This design was run with a modified .lib file in place of the original IHP SG13G2 PDK's. Gate delays, capacitances and power were changed (see the excerpt below), so these are not the results of the original IHP SG13G2. The PDK's .lef, .gds and wire RC files are unchanged.

**config.mk**
```make
export PLATFORM = ihp-sg13g2
export DESIGN_NAME = cram_wr_arbiter
export DESIGN_NICKNAME = d
export VERILOG_FILES = /design/src/rtl/cram_wr_arbiter_pkg.sv /design/src/rtl/cram_wr_arbiter_fill_seq.sv /design/src/rtl/cram_wr_arbiter.sv
export SDC_FILE = /design/constraint.sdc
export NUM_CORES = 1
export LEC_CHECK = 0
export ABC_AREA = 1
export BUFFER_PORTS_ARGS = -buffer_cell sg13g2_buf_2
export CAP_MARGIN = 20
export CORE_ASPECT_RATIO = 1.2
export CORE_MARGIN = 20
export CORE_UTILIZATION = 55
export DETAILED_ROUTE_END_ITERATION = 8
export LIB_FILES = /design/modified/sg13g2_stdcell_typ_1p20V_25C.lib
export PLACE_DENSITY = 0.89
export SLEW_MARGIN = 20
export SYNTH_ARGS = -nofsm -noshare
export SYNTH_HDL_FRONTEND = slang
export SYNTH_SLANG_ARGS = --single-unit
```
**constraint.sdc**
```tcl
create_clock -name clk -period 1.25 [get_ports clk]
set_input_delay 0.125 -clock clk [delete_from_list [all_inputs] [get_ports clk]]
set_output_delay 0.125 -clock clk [all_outputs]
set_load 0.05 [all_outputs]
```
**src/rtl/cram_wr_arbiter_pkg.sv**
```systemverilog
// -----------------------------------------------------------------------------
// cram_wr_arbiter_pkg
//   Shared definitions for the CRAM write-port arbiter:
//   - default CRAM geometry (address / data width)
//   - fill sequencer state encoding
//   - requester (grant) identifiers and the fixed-priority pick function
// -----------------------------------------------------------------------------
package cram_wr_arbiter_pkg;

  localparam int unsigned CRAM_AW = 8;   // 256 palette entries
  localparam int unsigned CRAM_DW = 16;  // one palette word

  typedef enum logic [0:0] {
    ST_IDLE = 1'b0,
    ST_FILL = 1'b1
  } fill_state_e;

  typedef enum logic [1:0] {
    GNT_NONE = 2'd0,
    GNT_CPU  = 2'd1,
    GNT_DMA  = 2'd2,
    GNT_FILL = 2'd3
  } gnt_e;

  // Fixed priority CPU > DMA > FILL. Inputs are already qualified by any
  // blank gating / ack throttling, so this is a pure priority pick.
  function automatic gnt_e arbitrate(input logic cpu_ok,
                                     input logic dma_ok,
                                     input logic fill_ok);
    if (cpu_ok)       return GNT_CPU;
    else if (dma_ok)  return GNT_DMA;
    else if (fill_ok) return GNT_FILL;
    else              return GNT_NONE;
  endfunction

endpackage

```
**src/rtl/cram_wr_arbiter_fill_seq.sv**
```systemverilog
// -----------------------------------------------------------------------------
// cram_wr_arbiter_fill_seq
//   Fill engine: writes one captured value to every CRAM entry, one entry per
//   granted cycle, in ascending address order.
// Ports
//   clk, res     video clock, synchronous active-high reset
//   fill_start   one-cycle start pulse (ignored while busy)
//   fill_data    fill value, captured on an accepted start
//   fill_gnt     arbiter grant for the entry at fill_addr (this cycle)
//   fill_req     a fill write is wanted this cycle
//   fill_addr    entry to be written when granted
//   fill_word    captured fill value
//   fill_busy    registered: fill in progress
//   fill_done    registered: pulses alongside the CRAM write of the last entry
// -----------------------------------------------------------------------------
module cram_wr_arbiter_fill_seq
  import cram_wr_arbiter_pkg::*;
#(
  parameter int unsigned AW = CRAM_AW,
  parameter int unsigned DW = CRAM_DW
) (
  input  logic          clk,
  input  logic          res,
  input  logic          fill_start,
  input  logic [DW-1:0] fill_data,
  input  logic          fill_gnt,
  output logic          fill_req,
  output logic [AW-1:0] fill_addr,
  output logic [DW-1:0] fill_word,
  output logic          fill_busy,
  output logic          fill_done
);

  fill_state_e   state_q;
  logic [AW-1:0] cnt_q;
  logic [DW-1:0] val_q;
  logic          busy_q;
  logic          done_q;

  // NOTE: every sequential register here is assigned with <= only, so all
  // branches read the pre-edge values and the evaluation order does not matter.
  always_ff @(posedge clk) begin
    if (res) begin
      state_q <= ST_IDLE;
      cnt_q   <= '0;
      val_q   <= '0;
      busy_q  <= 1'b0;
      done_q  <= 1'b0;
    end else begin
      done_q <= 1'b0;
      case (state_q)
        ST_IDLE: begin
          if (fill_start) begin
            val_q   <= fill_data;
            cnt_q   <= '0;
            busy_q  <= 1'b1;
            state_q <= ST_FILL;
          end
        end
        ST_FILL: begin
          // Losing arbitration simply leaves the counter where it is, so no
          // entry is skipped or repeated.
          if (fill_gnt) begin
            cnt_q <= cnt_q + 1'b1;  // wraps to 0 after the last entry
            if (cnt_q == '1) begin
              // done/busy are registered, so they change in the same cycle
              // the last entry reaches the CRAM port.
              done_q  <= 1'b1;
              busy_q  <= 1'b0;
              state_q <= ST_IDLE;
            end
          end
        end
        default: state_q <= ST_IDLE;
      endcase
    end
  end

  assign fill_req  = (state_q == ST_FILL);
  assign fill_addr = cnt_q;
  assign fill_word = val_q;
  assign fill_busy = busy_q;
  assign fill_done = done_q;

endmodule

```
**src/rtl/cram_wr_arbiter.sv**
```systemverilog
// -----------------------------------------------------------------------------
// cram_wr_arbiter
//   Owns the single CRAM write port of the palette lookup and shares it
//   between Z80 byte writes (assembled to words), DMA word writes (req/ack)
//   and the internal fill engine. Priority CPU > DMA > FILL. All CRAM-facing
//   outputs are registered: a grant in cycle N appears on the port in N+1.
// Ports
//   clk, res           video clock, synchronous active-high reset
//   blank              video blank; gates DMA/FILL when DMA_BLANK_ONLY=1
//   cpu_wr/addr/data   Z80 byte write strobe, byte address, byte
//   dma_req/addr/data  DMA word request (held until dma_ack)
//   dma_ack            pulses in the cycle the DMA word is on the CRAM port
//   fill_start/data    start a full-table fill with the given value
//   fill_busy/done     fill in progress / last-entry pulse
//   cram_we/addr/data  CRAM write port
// -----------------------------------------------------------------------------
module cram_wr_arbiter
  import cram_wr_arbiter_pkg::*;
#(
  parameter int unsigned AW             = CRAM_AW,
  parameter int unsigned DW             = CRAM_DW,
  parameter bit          DMA_BLANK_ONLY = 1'b0
) (
  input  logic          clk,
  input  logic          res,
  input  logic          blank,
  input  logic          cpu_wr,
  input  logic [AW:0]   cpu_addr,
  input  logic [7:0]    cpu_data,
  input  logic          dma_req,
  input  logic [AW-1:0] dma_addr,
  input  logic [DW-1:0] dma_data,
  output logic          dma_ack,
  input  logic          fill_start,
  input  logic [DW-1:0] fill_data,
  output logic          fill_busy,
  output logic          fill_done,
  output logic          cram_we,
  output logic [AW-1:0] cram_addr,
  output logic [DW-1:0] cram_data
);

  logic          cpu_hi;
  logic          bus_gate;
  logic          dma_ok;
  logic          fill_ok;
  logic          fill_req;
  logic          fill_gnt;
  logic [AW-1:0] fill_addr;
  logic [DW-1:0] fill_word;
  gnt_e          gnt;

  logic [DW-9:0] lo_latch_q, lo_latch_d;
  logic          cram_we_q,  cram_we_d;
  logic [AW-1:0] cram_addr_q, cram_addr_d;
  logic [DW-1:0] cram_data_q, cram_data_d;
  logic          dma_ack_q,  dma_ack_d;

  // Only the high-byte strobe produces a CRAM write; the low byte just
  // lands in lo_latch.
  assign cpu_hi   = cpu_wr & cpu_addr[0];
  assign bus_gate = ~DMA_BLANK_ONLY | blank;
  // Refusing a grant while dma_ack is high gives the DMA source a cycle to
  // drop or advance its request, hence one word per two clocks at most.
  assign dma_ok   = dma_req & ~dma_ack_q & bus_gate;
  assign fill_ok  = fill_req & bus_gate;
  assign gnt      = arbitrate(cpu_hi, dma_ok, fill_ok);
  assign fill_gnt = (gnt == GNT_FILL);

  cram_wr_arbiter_fill_seq #(
    .AW (AW),
    .DW (DW)
  ) u_fill_seq (
    .clk        (clk),
    .res        (res),
    .fill_start (fill_start),
    .fill_data  (fill_data),
    .fill_gnt   (fill_gnt),
    .fill_req   (fill_req),
    .fill_addr  (fill_addr),
    .fill_word  (fill_word),
    .fill_busy  (fill_busy),
    .fill_done  (fill_done)
  );

  // NOTE: every signal driven here gets a default first, so no path can
  // leave it unassigned and no latch is inferred.
  always_comb begin
    lo_latch_d  = lo_latch_q;
    cram_we_d   = 1'b0;
    cram_addr_d = cram_addr_q;   // address/data hold when nothing is granted
    cram_data_d = cram_data_q;
    dma_ack_d   = 1'b0;

    if (cpu_wr && !cpu_addr[0]) begin
      lo_latch_d = cpu_data;
    end

    case (gnt)
      GNT_CPU: begin
        cram_we_d   = 1'b1;
        cram_addr_d = cpu_addr[AW:1];
        cram_data_d = {cpu_data, lo_latch_q};
      end
      GNT_DMA: begin
        cram_we_d   = 1'b1;
        cram_addr_d = dma_addr;
        cram_data_d = dma_data;
        dma_ack_d   = 1'b1;
      end
      GNT_FILL: begin
        cram_we_d   = 1'b1;
        cram_addr_d = fill_addr;
        cram_data_d = fill_word;
      end
      default: ;
    endcase
  end

  always_ff @(posedge clk) begin
    if (res) begin
      lo_latch_q  <= '0;
      cram_we_q   <= 1'b0;
      cram_addr_q <= '0;
      cram_data_q <= '0;
      dma_ack_q   <= 1'b0;
    end else begin
      lo_latch_q  <= lo_latch_d;
      cram_we_q   <= cram_we_d;
      cram_addr_q <= cram_addr_d;
      cram_data_q <= cram_data_d;
      dma_ack_q   <= dma_ack_d;
    end
  end

  assign cram_we   = cram_we_q;
  assign cram_addr = cram_addr_q;
  assign cram_data = cram_data_q;
  assign dma_ack   = dma_ack_q;

endmodule

```
**ihp-sg13g2_excerpts/config.mk**
```make
# Some lines of ihp-sg13g2/config.mk
# The design's config.mk overrides what is set with ?=.
export DONT_USE_CELLS += \
sg13g2_lgcp_1 \
sg13g2_sighold \
sg13g2_slgcp_1 \
sg13g2_dfrbp_2
export IO_PLACER_V ?= Metal2
export IO_PLACER_H ?= Metal3
export MIN_ROUTING_LAYER    ?= Metal2
export MAX_ROUTING_LAYER    ?= Metal5
```
**ihp-sg13g2_excerpts/tech.lef**
```lef
# Some lines of ihp-sg13g2/lef/sg13g2_tech.lef
LAYER Metal1
  TYPE ROUTING ;
  DIRECTION HORIZONTAL ;
  PITCH 0.42 ;
  WIDTH 0.16 ;
END Metal1
LAYER Metal2
  TYPE ROUTING ;
  DIRECTION VERTICAL ;
  PITCH 0.48 ;
  WIDTH 0.20 ;
END Metal2
LAYER Metal3
  TYPE ROUTING ;
  DIRECTION HORIZONTAL ;
  PITCH 0.42 ;
  WIDTH 0.20 ;
END Metal3
LAYER Metal4
  TYPE ROUTING ;
  DIRECTION VERTICAL ;
  PITCH 0.48 ;
  WIDTH 0.20 ;
END Metal4
LAYER Metal5
  TYPE ROUTING ;
  DIRECTION HORIZONTAL ;
  PITCH 0.42 ;
  WIDTH 0.20 ;
END Metal5
# Some lines of ihp-sg13g2/lef/sg13g2_stdcell.lef
SITE CoreSite
  CLASS CORE ;
  SIZE 0.48 BY 3.78 ;
END CoreSite
```
**ihp-sg13g2_excerpts/setRC.tcl**
```tcl
# Some lines of ihp-sg13g2/setRC.tcl
# kohm/um and pF/um, for estimates until the routed wires are extracted.
set_layer_rc -layer Metal2 -resistance 2.53519E-03 -capacitance 1.69121E-04
set_layer_rc -layer Metal3 -resistance 1.54329E-03 -capacitance 1.82832E-04
set_layer_rc -layer Metal4 -resistance 6.31424E-04 -capacitance 1.66454E-04
set_layer_rc -layer Metal5 -resistance 6.84051E-04 -capacitance 8.57431E-05
set_wire_rc -signal -resistance 2.07259E-03 -capacitance 1.73072E-04
set_wire_rc -clock -resistance 2.48603E-03 -capacitance 1.44812E-04
```
**ihp-sg13g2_excerpts/modified/cells.lib**
```liberty
/* modified .lib: these are not the original PDK's values */
/* An excerpt, not the whole library; the values are the modified ones that the flow read. It holds,
   for a selection of cell families, the type with the most instances after synthesis (run 1). Some
   cells of the worst setup path after layout (run 1) are included. Delay tables are given for some
   arcs of that path, cut to the rows and columns near its slews and loads. Further tables are
   examples, with their first few index points only. Other cells, attributes and tables are omitted.
   */
/* /design/modified/sg13g2_stdcell_typ_1p20V_25C.lib (modified) */
library (sg13g2_stdcell_typ_1p20V_25C) {
  delay_model : table_lookup;
  capacitive_load_unit (1,pf);
  leakage_power_unit : "1pW";
  time_unit : "1ns";
  voltage_unit : "1V";
  input_threshold_pct_fall : 50;
  input_threshold_pct_rise : 50;
  nom_voltage : 1.2;
  output_threshold_pct_fall : 50;
  output_threshold_pct_rise : 50;
  slew_lower_threshold_pct_fall : 20;
  slew_lower_threshold_pct_rise : 20;
  slew_upper_threshold_pct_fall : 80;
  slew_upper_threshold_pct_rise : 80;
  power_lut_template (POWER_7x7ds1) {
    variable_1 : input_transition_time;
    variable_2 : total_output_net_capacitance;
  }
  lu_table_template (TIMING_DELAY_7x7ds1) {
    variable_1 : input_net_transition;
    variable_2 : total_output_net_capacitance;
  }
  power_lut_template (passive_POWER_7x1ds1) {
    variable_1 : input_transition_time;
  }
  cell (sg13g2_a21oi_1) {
    area : 9.072;
    cell_leakage_power : 151.11;
    pin (Y) {
      direction : "output";
      function : "!((A1*A2)+B1)";
      max_capacitance : 0.3;
      timing () {
        related_pin : "A1";
        timing_sense : negative_unate;
        timing_type : combinational;
        cell_rise (TIMING_DELAY_7x7ds1) {
          index_1 ("0.0186, 0.0966, 0.174");
          index_2 ("0.001, 0.0234");
          values ( \
            "0.0652052, 0.248397", \
            "0.10098, 0.293515", \
            "0.120564, 0.331448" \
          );
        }
      }
    }
    pin (A1) {
      direction : "input";
      capacitance : 0.00412907;
    }
    pin (A2) {
      direction : "input";
      capacitance : 0.0041778;
    }
    pin (B1) {
      direction : "input";
      capacitance : 0.00394326;
    }
  }
  cell (sg13g2_buf_1) {
    area : 7.2576;
    cell_leakage_power : 152.237;
    pin (X) {
      direction : "output";
      function : "A";
      max_capacitance : 0.3;
    }
    pin (A) {
      direction : "input";
      capacitance : 0.00262553;
    }
  }
  cell (sg13g2_buf_4) {
    area : 14.5152;
    pin (X) {
      direction : "output";
      function : "A";
      max_capacitance : 1.2;
      timing () {
        related_pin : "A";
        timing_sense : positive_unate;
        timing_type : combinational;
        cell_rise (TIMING_DELAY_7x7ds1) {
          index_1 ("0.174, 0.3294");
          index_2 ("0.001, 0.0936");
          values ( \
            "0.167641, 0.261174", \
            "0.219499, 0.319363" \
          );
        }
      }
    }
    pin (A) {
      direction : "input";
      capacitance : 0.00429449;
    }
  }
  cell (sg13g2_dfrbpq_1) {
    area : 48.9888;
    cell_leakage_power : 1031.24;
    pin (Q) {
      direction : "output";
      function : "IQ";
      max_capacitance : 0.3;
    }
    pin (CLK) {
      direction : "input";
      capacitance : 0.00357289;
      internal_power () {
        rise_power (passive_POWER_7x1ds1) {
          index_1 ("0.0186, 0.0966, 0.174");
          values ( \
            "0.0106049, 0.0102341, 0.0102594" \
          );
        }
      }
    }
    pin (D) {
      direction : "input";
      capacitance : 0.00183131;
    }
    pin (RESET_B) {
      direction : "input";
      capacitance : 0.00656179;
    }
    ff (IQ,IQN) {
      clear : "RESET_B'";
      clocked_on : "CLK";
      next_state : "D";
    }
  }
  cell (sg13g2_dfrbpq_2) {
    area : 50.8032;
    pin (Q) {
      direction : "output";
      function : "IQ";
      max_capacitance : 0.6;
      timing () {
        related_pin : "CLK";
        timing_sense : non_unate;
        timing_type : rising_edge;
        cell_fall (TIMING_DELAY_7x7ds1) {
          index_1 ("0.0186, 0.0966");
          index_2 ("0.001, 0.0468, 0.078");
          values ( \
            "0.168464, 0.231461, 0.26687", \
            "0.206417, 0.269341, 0.304789" \
          );
        }
      }
    }
    pin (CLK) {
      direction : "input";
      capacitance : 0.00358499;
    }
    pin (D) {
      direction : "input";
      capacitance : 0.00183603;
    }
    pin (RESET_B) {
      direction : "input";
      capacitance : 0.00661863;
    }
    ff (IQ,IQN) {
      clear : "RESET_B'";
      clocked_on : "CLK";
      next_state : "D";
    }
  }
  cell (sg13g2_inv_1) {
    area : 5.4432;
    cell_leakage_power : 98.915;
    pin (Y) {
      direction : "output";
      function : "!(A)";
      max_capacitance : 0.3;
      internal_power () {
        related_pin : "A";
        rise_power (POWER_7x7ds1) {
          index_1 ("0.0186, 0.0966, 0.174");
          index_2 ("0.001, 0.0234");
          values ( \
            "0.0013058, 0.00167918", \
            "0.00130541, 0.00147133", \
            "0.0014632, 0.00142343" \
          );
        }
      }
    }
    pin (A) {
      direction : "input";
      capacitance : 0.00283878;
    }
  }
  cell (sg13g2_inv_2) {
    area : 7.2576;
    pin (Y) {
      direction : "output";
      function : "!(A)";
      max_capacitance : 0.6;
      timing () {
        related_pin : "A";
        timing_sense : negative_unate;
        timing_type : combinational;
        cell_fall (TIMING_DELAY_7x7ds1) {
          index_1 ("0.0966, 0.174");
          index_2 ("0.001, 0.0468");
          values ( \
            "0.0544068, 0.186426", \
            "0.0683099, 0.240392" \
          );
        }
      }
    }
    pin (A) {
      direction : "input";
      capacitance : 0.00561813;
    }
  }
  cell (sg13g2_nand2_1) {
    area : 7.2576;
    cell_leakage_power : 139.742;
    pin (Y) {
      direction : "output";
      function : "!(A*B)";
      max_capacitance : 0.3;
      timing () {
        related_pin : "A";
        timing_sense : negative_unate;
        timing_type : combinational;
        cell_rise (TIMING_DELAY_7x7ds1) {
          index_1 ("0.0186, 0.0966");
          index_2 ("0.001, 0.0234");
          values ( \
            "0.0345314, 0.132028", \
            "0.0664325, 0.19686" \
          );
        }
      }
    }
    pin (A) {
      direction : "input";
      capacitance : 0.0031168;
    }
    pin (B) {
      direction : "input";
      capacitance : 0.00321637;
    }
  }
  cell (sg13g2_nor2_1) {
    area : 7.2576;
    cell_leakage_power : 144.287;
    pin (Y) {
      direction : "output";
      function : "!(A+B)";
      max_capacitance : 0.3;
      internal_power () {
        related_pin : "B";
        rise_power (POWER_7x7ds1) {
          index_1 ("0.0186, 0.0966");
          index_2 ("0.001, 0.0234, 0.039");
          values ( \
            "0.00208262, 0.00247215, 0.00247449", \
            "0.00200484, 0.002236, 0.00226911" \
          );
        }
      }
    }
    pin (A) {
      direction : "input";
      capacitance : 0.00377044;
    }
    pin (B) {
      direction : "input";
      capacitance : 0.00361963;
    }
  }
  cell (sg13g2_nor2_2) {
    area : 10.8864;
    pin (Y) {
      direction : "output";
      function : "!(A+B)";
      max_capacitance : 0.3;
      timing () {
        related_pin : "B";
        timing_sense : negative_unate;
        timing_type : combinational;
        cell_rise (TIMING_DELAY_7x7ds1) {
          index_1 ("0.0186, 0.0966, 0.174");
          index_2 ("0.0234, 0.039, 0.0648, 0.108");
          values ( \
            "0.0993172, 0.144975, 0.219761, 0.344584", \
            "0.133242, 0.179925, 0.255235, 0.380412", \
            "0.161613, 0.212425, 0.289809, 0.415365" \
          );
        }
      }
    }
    pin (A) {
      direction : "input";
      capacitance : 0.00719612;
    }
    pin (B) {
      direction : "input";
      capacitance : 0.00694936;
    }
  }
  cell (sg13g2_nor2b_2) {
    area : 12.7008;
    pin (Y) {
      direction : "output";
      function : "!(A+!B_N)";
      max_capacitance : 0.6;
      timing () {
        related_pin : "A";
        timing_sense : negative_unate;
        timing_type : combinational;
        cell_fall (TIMING_DELAY_7x7ds1) {
          index_1 ("0.174, 0.3294");
          index_2 ("0.001, 0.0468");
          values ( \
            "0.0494213, 0.157155", \
            "0.06187, 0.209249" \
          );
        }
      }
    }
    pin (A) {
      direction : "input";
      capacitance : 0.00703285;
    }
    pin (B_N) {
      direction : "input";
      capacitance : 0.00332378;
    }
  }
  cell (sg13g2_nor3_1) {
    area : 9.072;
    pin (Y) {
      direction : "output";
      function : "!(A+B+C)";
      max_capacitance : 0.3;
      timing () {
        related_pin : "B";
        timing_sense : negative_unate;
        timing_type : combinational;
        cell_fall (TIMING_DELAY_7x7ds1) {
          index_1 ("0.0186, 0.0966, 0.174");
          index_2 ("0.001, 0.0234, 0.039");
          values ( \
            "0.0273602, 0.0768107, 0.110157", \
            "0.0555303, 0.123415, 0.159222", \
            "0.071386, 0.158705, 0.200644" \
          );
        }
      }
    }
    pin (A) {
      direction : "input";
      capacitance : 0.00373362;
    }
    pin (B) {
      direction : "input";
      capacitance : 0.0037476;
    }
    pin (C) {
      direction : "input";
      capacitance : 0.00359446;
    }
  }
  cell (sg13g2_nor4_2) {
    area : 21.7728;
    pin (Y) {
      direction : "output";
      function : "!(A+B+C+D)";
      max_capacitance : 0.6;
      timing () {
        related_pin : "B";
        timing_sense : negative_unate;
        timing_type : combinational;
        cell_rise (TIMING_DELAY_7x7ds1) {
          index_1 ("0.0186, 0.0966");
          index_2 ("0.001, 0.0468");
          values ( \
            "0.106402, 0.381209", \
            "0.131772, 0.407908" \
          );
        }
      }
    }
    pin (A) {
      direction : "input";
      capacitance : 0.00714101;
    }
    pin (B) {
      direction : "input";
      capacitance : 0.00708928;
    }
    pin (C) {
      direction : "input";
      capacitance : 0.00703335;
    }
    pin (D) {
      direction : "input";
      capacitance : 0.00686212;
    }
  }
  cell (sg13g2_o21ai_1) {
    area : 9.072;
    cell_leakage_power : 267.21;
    pin (Y) {
      direction : "output";
      function : "!((A1+A2)*B1)";
      max_capacitance : 0.3;
      timing () {
        related_pin : "A1";
        timing_sense : negative_unate;
        timing_type : combinational;
        cell_rise (TIMING_DELAY_7x7ds1) {
          index_1 ("0.0186, 0.0966, 0.174");
          index_2 ("0.001, 0.0234");
          values ( \
            "0.110288, 0.368985", \
            "0.157325, 0.422453", \
            "0.187909, 0.468212" \
          );
        }
      }
    }
    pin (A1) {
      direction : "input";
      capacitance : 0.00441673;
    }
    pin (A2) {
      direction : "input";
      capacitance : 0.00437619;
    }
    pin (B1) {
      direction : "input";
      capacitance : 0.00420462;
    }
  }
  cell (sg13g2_tiehi) {
    area : 7.2576;
    cell_leakage_power : 84.7765;
    pin (L_HI) {
      direction : "output";
      function : "1";
    }
  }
}
```
# results with the modified .lib
# [Yosys cells after proc, flatten, opt, wreduce, memory -nomap -nowiden]
# Index checks and enable logic that the tools add are counted.
# W data, S select, Z words.
[classes] addsub=1 n_eq_ne=7 mux=19 bitwise_logic=5 n_reduce_logical=8
[ops] cell="$pmux W16 S3" count=1
[ops] cell="$pmux W8 S3" count=1
[ops] cell="$mux W8" count=2
[ops] cell="$pmux W8 S2" count=1
[ops] cell="$mux W1" count=9
[ops] cell="$add A8 B1 Y8 const B" count=1
[ops] cell="$eq A8 B8 Y1 const B" count=1
[ops] cell="$mux W2" count=3
[ops] cell="$ne A2 B2 Y1 const B" count=3
[ops] cell="$reduce_or A3 Y1" count=2
[ops] cell="$eq A2 B2 Y1 const B" count=2
[ops] cell="$pmux W1 S2" count=2
[ops] cell="$reduce_and A2 Y1" count=2
[ops] cell="$not A1 Y1" count=3
[ops] cell="$reduce_and A3 Y1" count=1
[ops] cell="$reduce_bool A3 Y1" count=1
[ops] cell="$and A1 B1 Y1" count=2
[ops] cell="$eq A2 B1 Y1 const B" count=1
[ops] cell="$logic_and A1 B1 Y1" count=1
[ops] cell="$logic_not A1 Y1" count=1
[totals] register_bits=61 inputBits=63 output_inout_bits=28 word_cells=50

# [Depth between registers and ports, before layout]
# Gate-level depths: netlist (run 1).
[logic_depth] word_depth=7 ltp_mapped=9 depth_no_buf=8

# [By module]
# A second synthesis (run 1) with hierarchy kept.
[unflattened] cells_unflattened=495 hier_area_um2=6713.3
[modules_own_cells] module="cram_wr_arbiter" instances=1 cells_each=362 area_each_um2=4546.9 seq_area_each_um2=1665.6
[modules_own_cells] module="cram_wr_arbiter_fill_seq" instances=1 cells_each=133 area_each_um2=2166.4 seq_area_each_um2=1322.7

# [Worst setup path before layout (run 1)]
# No wires, ideal clock.
[synth_path] kind="register -> register" start="reg dma_ack_q, in the netlist dma_ack" end="reg cram_data_q[1], in the netlist cram_data[1]" setup_ps=120 arrival_time_ps=1146 required_time_ps=1130 path_slack_ps=-16 stages_incl_launch_ff=9 path_buffers=1 synth_period_minus_slack_ps=1266 cell_sequence="dfrbpq_1 -> nor2_2 -> inv_2 -> nor2_2 -> inv_8 -> buf_16 -> nor2b_2 -> nor4_2 -> nor2b_2"
[synth_between] elab_chain_cells=6 elab_cells_between_ends=9 cone_classes="3 x eq/ne; 3 x mux; 2 x bitwise; 1 x reduce/logical"
[synth_lines] item="from (decl)" line="cram_wr_arbiter.sv:57" rtl="logic dma_ack_q, dma_ack_d;"
[synth_lines] item="from (signal assigned)" line="cram_wr_arbiter.sv:132" rtl="dma_ack_q <= dma_ack_d;"
[synth_lines] item="$not A1 Y1 (*)" line="cram_wr_arbiter.sv:65" rtl="assign dma_ok = dma_req & ~dma_ack_q & bus_gate;"
[synth_lines] item="$and A1 B1 Y1 (*)" line="cram_wr_arbiter.sv:65"
[synth_lines] item="$mux W2 (*)" line="cram_wr_arbiter_pkg.sv:31" rtl="else if (dma_ok) return GNT_DMA;"
[synth_lines] item="$mux W2 (*)" line="cram_wr_arbiter_pkg.sv:30" rtl="if (cpu_ok) return GNT_CPU;"
[synth_lines] item="$eq A2 B2 Y1 or $eq A2 B1 Y1 (tied branches)" line="cram_wr_arbiter.sv:99" rtl="case (gnt)"
[synth_lines] item="$pmux W16 S3 or $reduce_bool A3 Y1 (tied branches)"
[synth_lines] item="to (signal assigned)" line="cram_wr_arbiter.sv:131" rtl="cram_data_q <= cram_data_d;"
[synth_lines] item="to (decl)" line="cram_wr_arbiter.sv:56" rtl="logic [DW-1:0] cram_data_q, cram_data_d;"
# Every way passes the cells marked *; elsewhere a longest branch is shown, timed or not.
# A chain may end at the register's enable or synchronous reset.

# [Final worst setup path (run 1)]
[layout_path] start="reg dma_ack_q, in the netlist dma_ack" end="reg cram_data_q[7], in the netlist cram_data[7]"
# Same word-level chain as after synthesis.

# [The excerpt's cells in the synthesized netlist (run 1)]
[synth_cells_by_type] cell_type="inv_1" count=66 total_area_um2=359.3
[synth_cells_by_type] cell_type="dfrbpq_1" count=61 total_area_um2=2988.3
[synth_cells_by_type] cell_type="nor2_1" count=61 total_area_um2=442.7
[synth_cells_by_type] cell_type="nor3_1" count=51 total_area_um2=462.7
[synth_cells_by_type] cell_type="nor2b_2" count=39 total_area_um2=495.3
[synth_cells_by_type] cell_type="a21oi_1" count=24 total_area_um2=217.7
[synth_cells_by_type] cell_type="nor4_2" count=20 total_area_um2=435.5
[synth_cells_by_type] cell_type="nand2_1" count=8 total_area_um2=58.1
[synth_cells_by_type] cell_type="o21ai_1" count=7 total_area_um2=63.5
[synth_cells_by_type] cell_type="buf_1" count=7 total_area_um2=50.8
[synth_cells_by_type] cell_type="nor2_2" count=4 total_area_um2=43.5
[synth_cells_by_type] cell_type="inv_2" count=4 total_area_um2=29.0
[synth_cells_by_type] cell_type="buf_4" count=1 total_area_um2=14.5
[synth_cells_by_type] cell_type="tiehi" count=1 total_area_um2=7.3
[synth_cells_by_type] cell_type="other types (11)" count=62 total_area_um2=734.8
[synth_cells_by_type] cell_type="total" count=416 total_area_um2=6403.0

# [Worst setup path after layout (run 1), arc by arc]
# Loads are pin plus wire capacitance. Wire resistance can move a delay away from a plain table lookup.
[layout_path_start] kind="register -> register" launch_clk_at_ns=0.4230
[layout_path_arcs] cell_type="dfrbpq_2" pins="CLK->Q" edges="rise->fall" input_wire_delay_ns=0.0000 in_slew_ns=0.0408 fanout=2 output_load_pF=0.0116 cell_delay_ns=0.1938
[layout_path_arcs] cell_type="nor2_2" pins="A->Y" edges="fall->rise" input_wire_delay_ns=0.0001 in_slew_ns=0.0316 fanout=2 output_load_pF=0.0227 cell_delay_ns=0.1090
[layout_path_arcs] cell_type="inv_2" pins="A->Y" edges="rise->fall" input_wire_delay_ns=0.0005 in_slew_ns=0.1084 fanout=1 output_load_pF=0.0106 cell_delay_ns=0.0856
[layout_path_arcs] cell_type="nor2_2" pins="B->Y" edges="fall->rise" input_wire_delay_ns=0.0001 in_slew_ns=0.0576 fanout=6 output_load_pF=0.0552 cell_delay_ns=0.2087
[layout_path_arcs] cell_type="buf_4" pins="A->X" edges="rise->rise" input_wire_delay_ns=0.0016 in_slew_ns=0.2394 fanout=6 output_load_pF=0.0311 cell_delay_ns=0.2206
[layout_path_arcs] cell_type="nor3_1" pins="B->Y" edges="rise->fall" input_wire_delay_ns=0.0003 in_slew_ns=0.0643 fanout=1 output_load_pF=0.0177 cell_delay_ns=0.0886
[layout_path_arcs] cell_type="nor4_2" pins="B->Y" edges="fall->rise" input_wire_delay_ns=0.0004 in_slew_ns=0.0706 fanout=1 output_load_pF=0.0161 cell_delay_ns=0.2142
[layout_path_arcs] cell_type="nor2b_2" pins="A->Y" edges="rise->fall" input_wire_delay_ns=0.0004 in_slew_ns=0.1893 fanout=1 output_load_pF=0.0026 cell_delay_ns=0.0546
[layout_capture] arrival_time_ns=1.6014 required_time_ns=1.5571 path_slack_ns=-0.0443

# results with the modified .lib
==> results of run 1 <==
[routing by layer]
layer / routed length (µm) / part of all wire (%)
Metal4: 1140 / 7.2
Metal2: 8800 / 56
Metal3: 5760 / 37
Metal5: 7 / 0.045
[cell usage in the layout, fill, tap and decap left out]
cell type / count
nor3_1: 51
buf_2: 97
buf_8: 22
nor2b_2: 41
dlygate4sd3_1: 29
nand2_2: 1
a21oi_1: 24
nor3_2: 3
nand3_1: 3
dfrbpq_2: 2
nand2_1: 8
nor4_2: 20
buf_4: 12
inv_2: 5
inv_1: 65
inv_4: 1
nor2_1: 59
buf_1: 31
dfrbpq_1: 59
nand2b_1: 2
nor2_2: 6
nor2b_1: 33
inv_8: 1
o21ai_1: 7
nor4_1: 4
tiehi: 61
[repair_timing]
item / 4_1_cts / 5_1_grt
hold buffers: 27 / 2
resized for setup: 2 / 14
hold endpoints to repair: 27 / 2
setup endpoints to repair: 6 / 32
pin swaps: 1 / 3
setup buffers: 0 / 8
[flip-flops by register name, indices dropped and copies added, names as in the netlist]
name and cells:
cram_addr 8, cram_data 16, cram_we 1, dma_ack 1, lo_latch_q 8, u_fill_seq.fill_addr 8
u_fill_seq.fill_busy 1, u_fill_seq.fill_done 1, u_fill_seq.fill_req 1, u_fill_seq.fill_word 16
[area by class of cell]
| cell class | instances | share of cell area [%] |
|---|---|---|
| Sequential cell | 61 | 33.9 |
| Multi-Input combinational cell | 262 | 30.6 |
| Timing Repair Buffer | 171 | 20.8 |
| Tie cell | 61 | 5.02 |
| Clock buffer | 20 | 4.93 |
| Inverter | 72 | 4.75 |
[worst register-to-register path, stage by stage, from the launching register on]
cell and delay [ns]:
dfrbpq_2 0.19, nor2_2 0.11, inv_2 0.09, nor2_2 0.21, buf_4 0.22, nor3_1 0.09, nor4_2 0.21, nor2b_2 0.05
[worst min path at each step]
stage          slack (ns)               startpoint                       to  cells after the start
2_1_floorplan        0.25               fill_start      u_fill_seq.fill_req                      2
3_3_place_gp         0.31  u_fill_seq.fill_addr[6]  u_fill_seq.fill_addr[6]                      2
3_5_place_dp         0.32  u_fill_seq.fill_word[6]  u_fill_seq.fill_word[6]                      2
4_1_cts             0.004             dma_data[13]            cram_data[13]                      4
5_1_grt            0.0004              dma_data[2]             cram_data[2]                      4
6_report             0.03              dma_addr[0]             cram_addr[0]                      4
[metrics by stage]
step                      std cells  total power [mW]  hold slack (ns)  instance area, µm²  util [%]
after floorplan                 476              3.33            0.250                6840         -
after global placement          590              3.52            0.306                7790      70.1
after detailed placement        590              3.55            0.318                7790      70.1
after CTS                       637              5.14          0.00384                8670      78.1
after global routing            647              5.34         0.000370                8830      79.5
final                           647              5.18           0.0271                8830      79.5
[logic make-up (layout without fill, tap and decap cells)]
kind of cell / count (synthesis) / after routing / synth area share, %
AO/OA/AOI/OAI: 31 / 31 / 4.39
buffers and inverters: 92 / 263 / 11.3
flip-flops: 61 / 61 / 46.7
other: 1 / 61 / 0.113
AND/OR/NAND/NOR: 231 / 231 / 37.5
[report_power, final]
part / internal (mW) / switching, mW
Combinational: 0.359 / 0.527
Sequential: 2.69 / 0.0504
Clock: 0.903 / 0.654
Total: 3.95 / 1.23
==> results.sh, run 1 <==
export IMPL_ir_drop_uv=5220
export IMPL_cp_required_ns=1.56
export IMPL_setup_slack_ns=-0.0443
export IMPL_nNetsFinal=709
export IMPL_dpl_hpwl_um=11100
export IMPL_use_metal2_pct=28.4
export IMPL_syn_area_per_cell_um2=15.4
export IMPL_grtUsagemetal3_pct=11.9
export IMPL_ant_nets=0
export IMPL_antenna_found_initial=0
export IMPL_end_kind="register"
export IMPL_r2r_cells=7
export IMPL_cpMostUsedCell="nor2_2"
export IMPL_core_um2=11100
export IMPL_arrival_ns=1.60
export IMPL_ys_seq_area_share_pct=46.7
export IMPL_post_route_min_period_ns=1.29
export IMPL_grt_overflow_total=0
export IMPL_drt_vias_per_instance=5.43
export IMPL_netlist_top_cell_by_area="dfrbpq_1"
export IMPL_grt_total_usage_pct=9.51
export IMPL_yosys_cell_types_count=25
export IMPL_ys_flop_type="dfrbpq_1"
export IMPL_relSlewSlack_pct=88.4
export IMPL_synth_area_um2=6400
export IMPL_rrSetupSlack_ns=-0.04
export IMPL_synthCells=416
export IMPL_violations="max-fanout violations, negative setup slack"
export IMPL_ctsHtreeMaxLevel=4
export IMPL_worst_path_max_delay_cell="buf_4"
export IMPL_clockBufferDepth=2
export IMPL_hold_path_class="in2reg"
export IMPL_grt_busiest_layer="Metal2"
export IMPL_initial_core_util_pct=57.7
export IMPL_grt_pass1_wl_um=22500
export IMPL_worstSetupPathType="reg2reg"
export IMPL_status="finished, violations left"
export IMPL_cp_num_cells=7
export IMPL_rsz0062_at_grt="true"
export IMPL_gp_congestion=0.505
export IMPL_crit_end="cram_data[7]"
export IMPL_ys_top_cells_by_count="66 x inv_1, 61 x dfrbpq_1, 61 x nor2_1"
export IMPL_diodes=0
export IMPL_period_share_pct=104
export IMPL_clk_pin_slew_ns=0.04
export IMPL_netlist_top_cells_area="dfrbpq_1 47%, nor2b_2 7.7%, nor3_1 7.2%"
export IMPL_drc_errors=0
export IMPL_final_fill_count=424
export IMPL_drv_fanout=1
export IMPL_drt_total_wl_um=15700
export IMPL_dr_pass1_iters=5
export IMPL_yosysTopAreaCellShare_pct=46.7
export IMPL_fmax_ghz=0.773
export IMPL_cp_startpoint="dma_ack"
export IMPL_maxSlewViolCount=0
export IMPL_synth_seq_cells=61
export IMPL_path_buf_inv=2
export IMPL_ios=91
export IMPL_core_rowCount=30
export IMPL_max_stage_delay_ns=0.22
export IMPL_first_iter_violations=258
export IMPL_p_per_area_nw_per_um2=587
export IMPL_path_delay_family="simple AND/OR/NAND/NOR gates"
export IMPL_crit_fanout=6
export IMPL_tap_cells=0
export IMPL_fin_skew_ns=0.00662
export IMPL_tns_ns=-0.0443
export IMPL_use_metal4_pct=0.154
export IMPL_die_area_um2=21900
export IMPL_io_buffers=89
export IMPL_cts_inserted_buffers=17
export IMPL_syn2layout_area_growth_pct=37.8
export IMPL_timing_rr_end="cram_data[7]"
export IMPL_leakagePower_nw=341
export IMPL_layout_drive_gt1_share_pct=32.6
export IMPL_worstSkewPairLatency_ns=0.43
export IMPL_place_ws_ns=-0.0341
export IMPL_multi_input_comb_area_um2=2700
export IMPL_setup_viol=1
export IMPL_die_y_um=158
export IMPL_vias=3512
export IMPL_cts_num_sinks=61
export IMPL_final_hold_violation_count=0
export IMPL_grt_max_degree=17
export IMPL_cap_violations=0
export IMPL_reg2reg_from="dma_ack"
export IMPL_crit_chain="nor2_2 > inv_2 > nor2_2 > buf_4 > nor3_1 > nor4_2 > nor2b_2"
export IMPL_worstMarginPinSlew_ns=0.291
export IMPL_post_synth_top_count_cell="inv_1"
export IMPL_startpoint_type="register"
export IMPL_die_x_um=138
export IMPL_clk_root_buffer_cell="buf_4"
export IMPL_ys_warn_count=1
export IMPL_tritoncts="built"
export IMPL_seq_area_um2=2990
export IMPL_first_global_vias=3291
export IMPL_post_drt_wl_per_cell_um=24.3
No activity file was read; power rests on OpenSTA's default activity.
==> run 2: changes to the inputs <==
CORE_MARGIN = 35   (was 20)
CORE_UTILIZATION = 56   (was 55)
PLACE_DENSITY = 0.9   (was 0.89)
SYNTH_HIERARCHICAL = 1   (was unset)
# results with the modified .lib
==> results.sh, run 2 <==
export IMPL_first_global_vias=3887
export IMPL_ios=91
export IMPL_mostFrequentLayoutCells="123 x inv_1, 100 x buf_2, 66 x nor3_1, 61 x tiehi, 60 x dfrbpq_1"
export IMPL_core_rowCount=30
export IMPL_synth_seq_cells=61
export IMPL_drv_fanout=1
export IMPL_power_frac_clock_pct=30.0
export IMPL_setup_viol=35
export IMPL_grt_overflow_total=0
export IMPL_fin_skew_ns=0.00937
export IMPL_gp_congestion=0.532
export IMPL_end_kind="register"
export IMPL_diodes=0
export IMPL_clockBufferDepth=2
export IMPL_relSlewSlack_pct=88.9
export IMPL_maxSlewViolCount=0
export IMPL_io_buffers=89
export IMPL_finalPower_mw=5.27
export IMPL_p_comb_share_pct=18.2
export IMPL_crit_chain="inv_4 > nand2_2 > buf_1 > buf_8 > nor2_2 > buf_2 > buf_8 > nor3_1 > nor3_2 > nor2b_2"
export IMPL_leakagePower_nw=322
export IMPL_worstSetupPathType="reg2reg"
export IMPL_grt_total_usage_pct=7.92
export IMPL_hold_depth=3
export IMPL_syn2layout_area_growth_pct=40.9
export IMPL_cts_inserted_buffers=17
export IMPL_initial_core_util_pct=59.3
export IMPL_tap_cells=0
export IMPL_rrSetupSlack_ns=-0.16
export IMPL_die_x_um=170
export IMPL_rsz0062_at_grt="true"
export IMPL_arrival_ns=1.73
export IMPL_yosys_cell_types_count=23
export IMPL_syn_area_per_cell_um2=13.6
export IMPL_netlist_top_cells_area="dfrbpq_1 45%, inv_1 10%, nor3_1 9.5%"
export IMPL_clk_pin_slew_ns=0.04
export IMPL_seqPwrFrac_pct=51.7
export IMPL_post_drt_wl_per_cell_um=27.0
export IMPL_violations="max-fanout violations, negative setup slack"
export IMPL_grt_pass1_wl_um=28000
export IMPL_status="finished, violations left"
export IMPL_ys_top_cells_by_count="129 x inv_1, 70 x nor3_1, 61 x dfrbpq_1"
export IMPL_grt_max_degree=17
export IMPL_synthCells=495
export IMPL_cts_num_sinks=61
export IMPL_antenna_found_initial=0
export IMPL_hold_path_class="in2reg"
export IMPL_layout_drive_gt1_share_pct=31.6
export IMPL_post_route_min_period_ns=1.41
export IMPL_vias=4170
export IMPL_hp_start="fill_data[7]"
export IMPL_final_common_cell="inv_1"
export IMPL_worstSkewPairLatency_ns=0.44
export IMPL_p_int_mw=3.95
export IMPL_dpl_hpwl_um=13300
export IMPL_final_hold_violation_count=0
export IMPL_ctsHtreeMaxLevel=4
export IMPL_hold_end="u_fill_seq/fill_word[7]"
export IMPL_worst_path_max_delay_cell="dfrbpq_2"
export IMPL_r2r_cells=10
export IMPL_nNetsFinal=800
export IMPL_ys_seq_area_share_pct=44.5
export IMPL_tritoncts="built"
export IMPL_drt_vias_per_instance=5.65
export IMPL_startpoint_type="register"
export IMPL_drt_total_wl_um=20000
export IMPL_die_area_um2=32300
export IMPL_timing_rr_end="cram_data[8]"
export IMPL_swShare_pct=25.0
export IMPL_cap_violations=0
export IMPL_reg2reg_from="dma_ack"
export IMPL_place_ws_ns=-0.200
export IMPL_core_um2=11300
export IMPL_post_synth_top_count_cell="inv_1"
export IMPL_dr_pass1_iters=4
export IMPL_power_switching_mw=1.31
export IMPL_hold_ws_ns=0.0465
export IMPL_max_stage_delay_ns=0.20
export IMPL_worstMarginPinSlew_ns=0.278
export IMPL_ir_drop_uv=5490
export IMPL_first_iter_violations=326
export IMPL_ys_warn_count=4
export IMPL_crit_fanout=8
export IMPL_setup_slack_ns=-0.159
export IMPL_ant_nets=0
export IMPL_ys_flop_type="dfrbpq_1"
export IMPL_p_per_area_nw_per_um2=557
export IMPL_fmax_ghz=0.710
export IMPL_synth_area_um2=6710
export IMPL_clk_root_buffer_cell="buf_4"
export IMPL_final_util_pct=83.5
export IMPL_period_share_pct=113
export IMPL_drc_errors=0
export IMPL_cp_required_ns=1.57
export IMPL_yosysTopAreaCellShare_pct=44.5
export IMPL_netlist_top_cell_by_area="dfrbpq_1"
export IMPL_die_y_um=190
export IMPL_cpMostUsedCell="buf_8"
-- run 2: changes by cell type after synthesis, sizes merged --
cell	before	now
buf	20	24
nand2b	2	1
nand2	9	25
nor3	54	91
tiehi	1	2
nor2	65	56
o21ai	7	16
a21oi	24	27
a221oi	0	1
nor4	24	2
inv	72	131
nor2b	74	58
nand3	3	0
-- run 2: worst max-delay path by stage --
stage	end	cells past startpoint	slack (ns)	startpoint
2_1_floorplan	u_fill_seq/fill_busy	12	-0.42	dma_ack
3_3_place_gp	cram_addr[7]	11	-0.13	cpu_wr
3_5_place_dp	cram_addr[6]	11	-0.20	cpu_wr
4_1_cts	u_fill_seq/fill_req	10	-0.06	dma_ack
5_1_grt	u_fill_seq/fill_addr[2]	10	-0.23	dma_ack
6_report	cram_data[8]	10	-0.16	dma_ack
-- run 2: cell type report --
class	instances	area, µm²
tie	61	443
fill	376	1870
timing repair buffer	188	2060
clock buffer	20	435
inverter	131	742
multi-input combinational	277	2790
sequential	61	2990
-- run 2: metal layers --
| layer | global-route usage (%) | up-vias | routed length (µm) |
|---|---|---|---|
| Metal3 | 10.8 | 322 | 7370 |
| Metal1 | - | 1966 | - |
| Metal4 | 0.925 | 4 | 2320 |
| Metal2 | 21.2 | 1878 | 10200 |
| Metal5 | 0 | - | 23 |
-- run 2: critical path, delay by kind of cell, from the launching register on --
kind          cells  cell delay (ns)
simple gates      5             0.54
flops             1             0.20
buf+inv           5             0.58
-- run 2: power groups by stage --
stage	logic [mW]	clock network, mW	registers, mW
after CTS	0.906	1.58	2.72
after detailed placement	0.827	0	2.75
after global routing	1.03	1.67	2.73
final	0.961	1.58	2.73
after global placement	0.798	0	2.75
after floorplan	0.435	0	2.87
-- run 2: what timing repair did --
action / in CTS / in global routing
pin swaps: 4 / 7
cloned: 0 / 0
hold endpoints to repair: 25 / 0
setup endpoints to repair: 49 / 45
setup buffers: 7 / 6
hold buffers: 26 / 0
gates resized for setup: 21 / 16
-- run 2: kinds of logic (layout without fill, tap and decap cells) --
group                  count (synthesis)  count (layout)  synth area share (%)
AND/OR/NAND/NOR                      233             233                  34.4
buffers and inverters                155             339                  14.9
flip-flops                            61              61                  44.5
AO/OA/AOI/OAI                         44              44                  6.03
other                                  2              61                 0.216
-- run 2: stage by stage --
step                area (µm²)  setup TNS, ns  cells
floorplan                 7180          -3.79    554
global placement          8330          -2.72    679
detailed placement        8330          -4.71    679
CTS                       9320         -0.519    732
global route              9460          -5.79    738
finish                    9460          -3.49    738
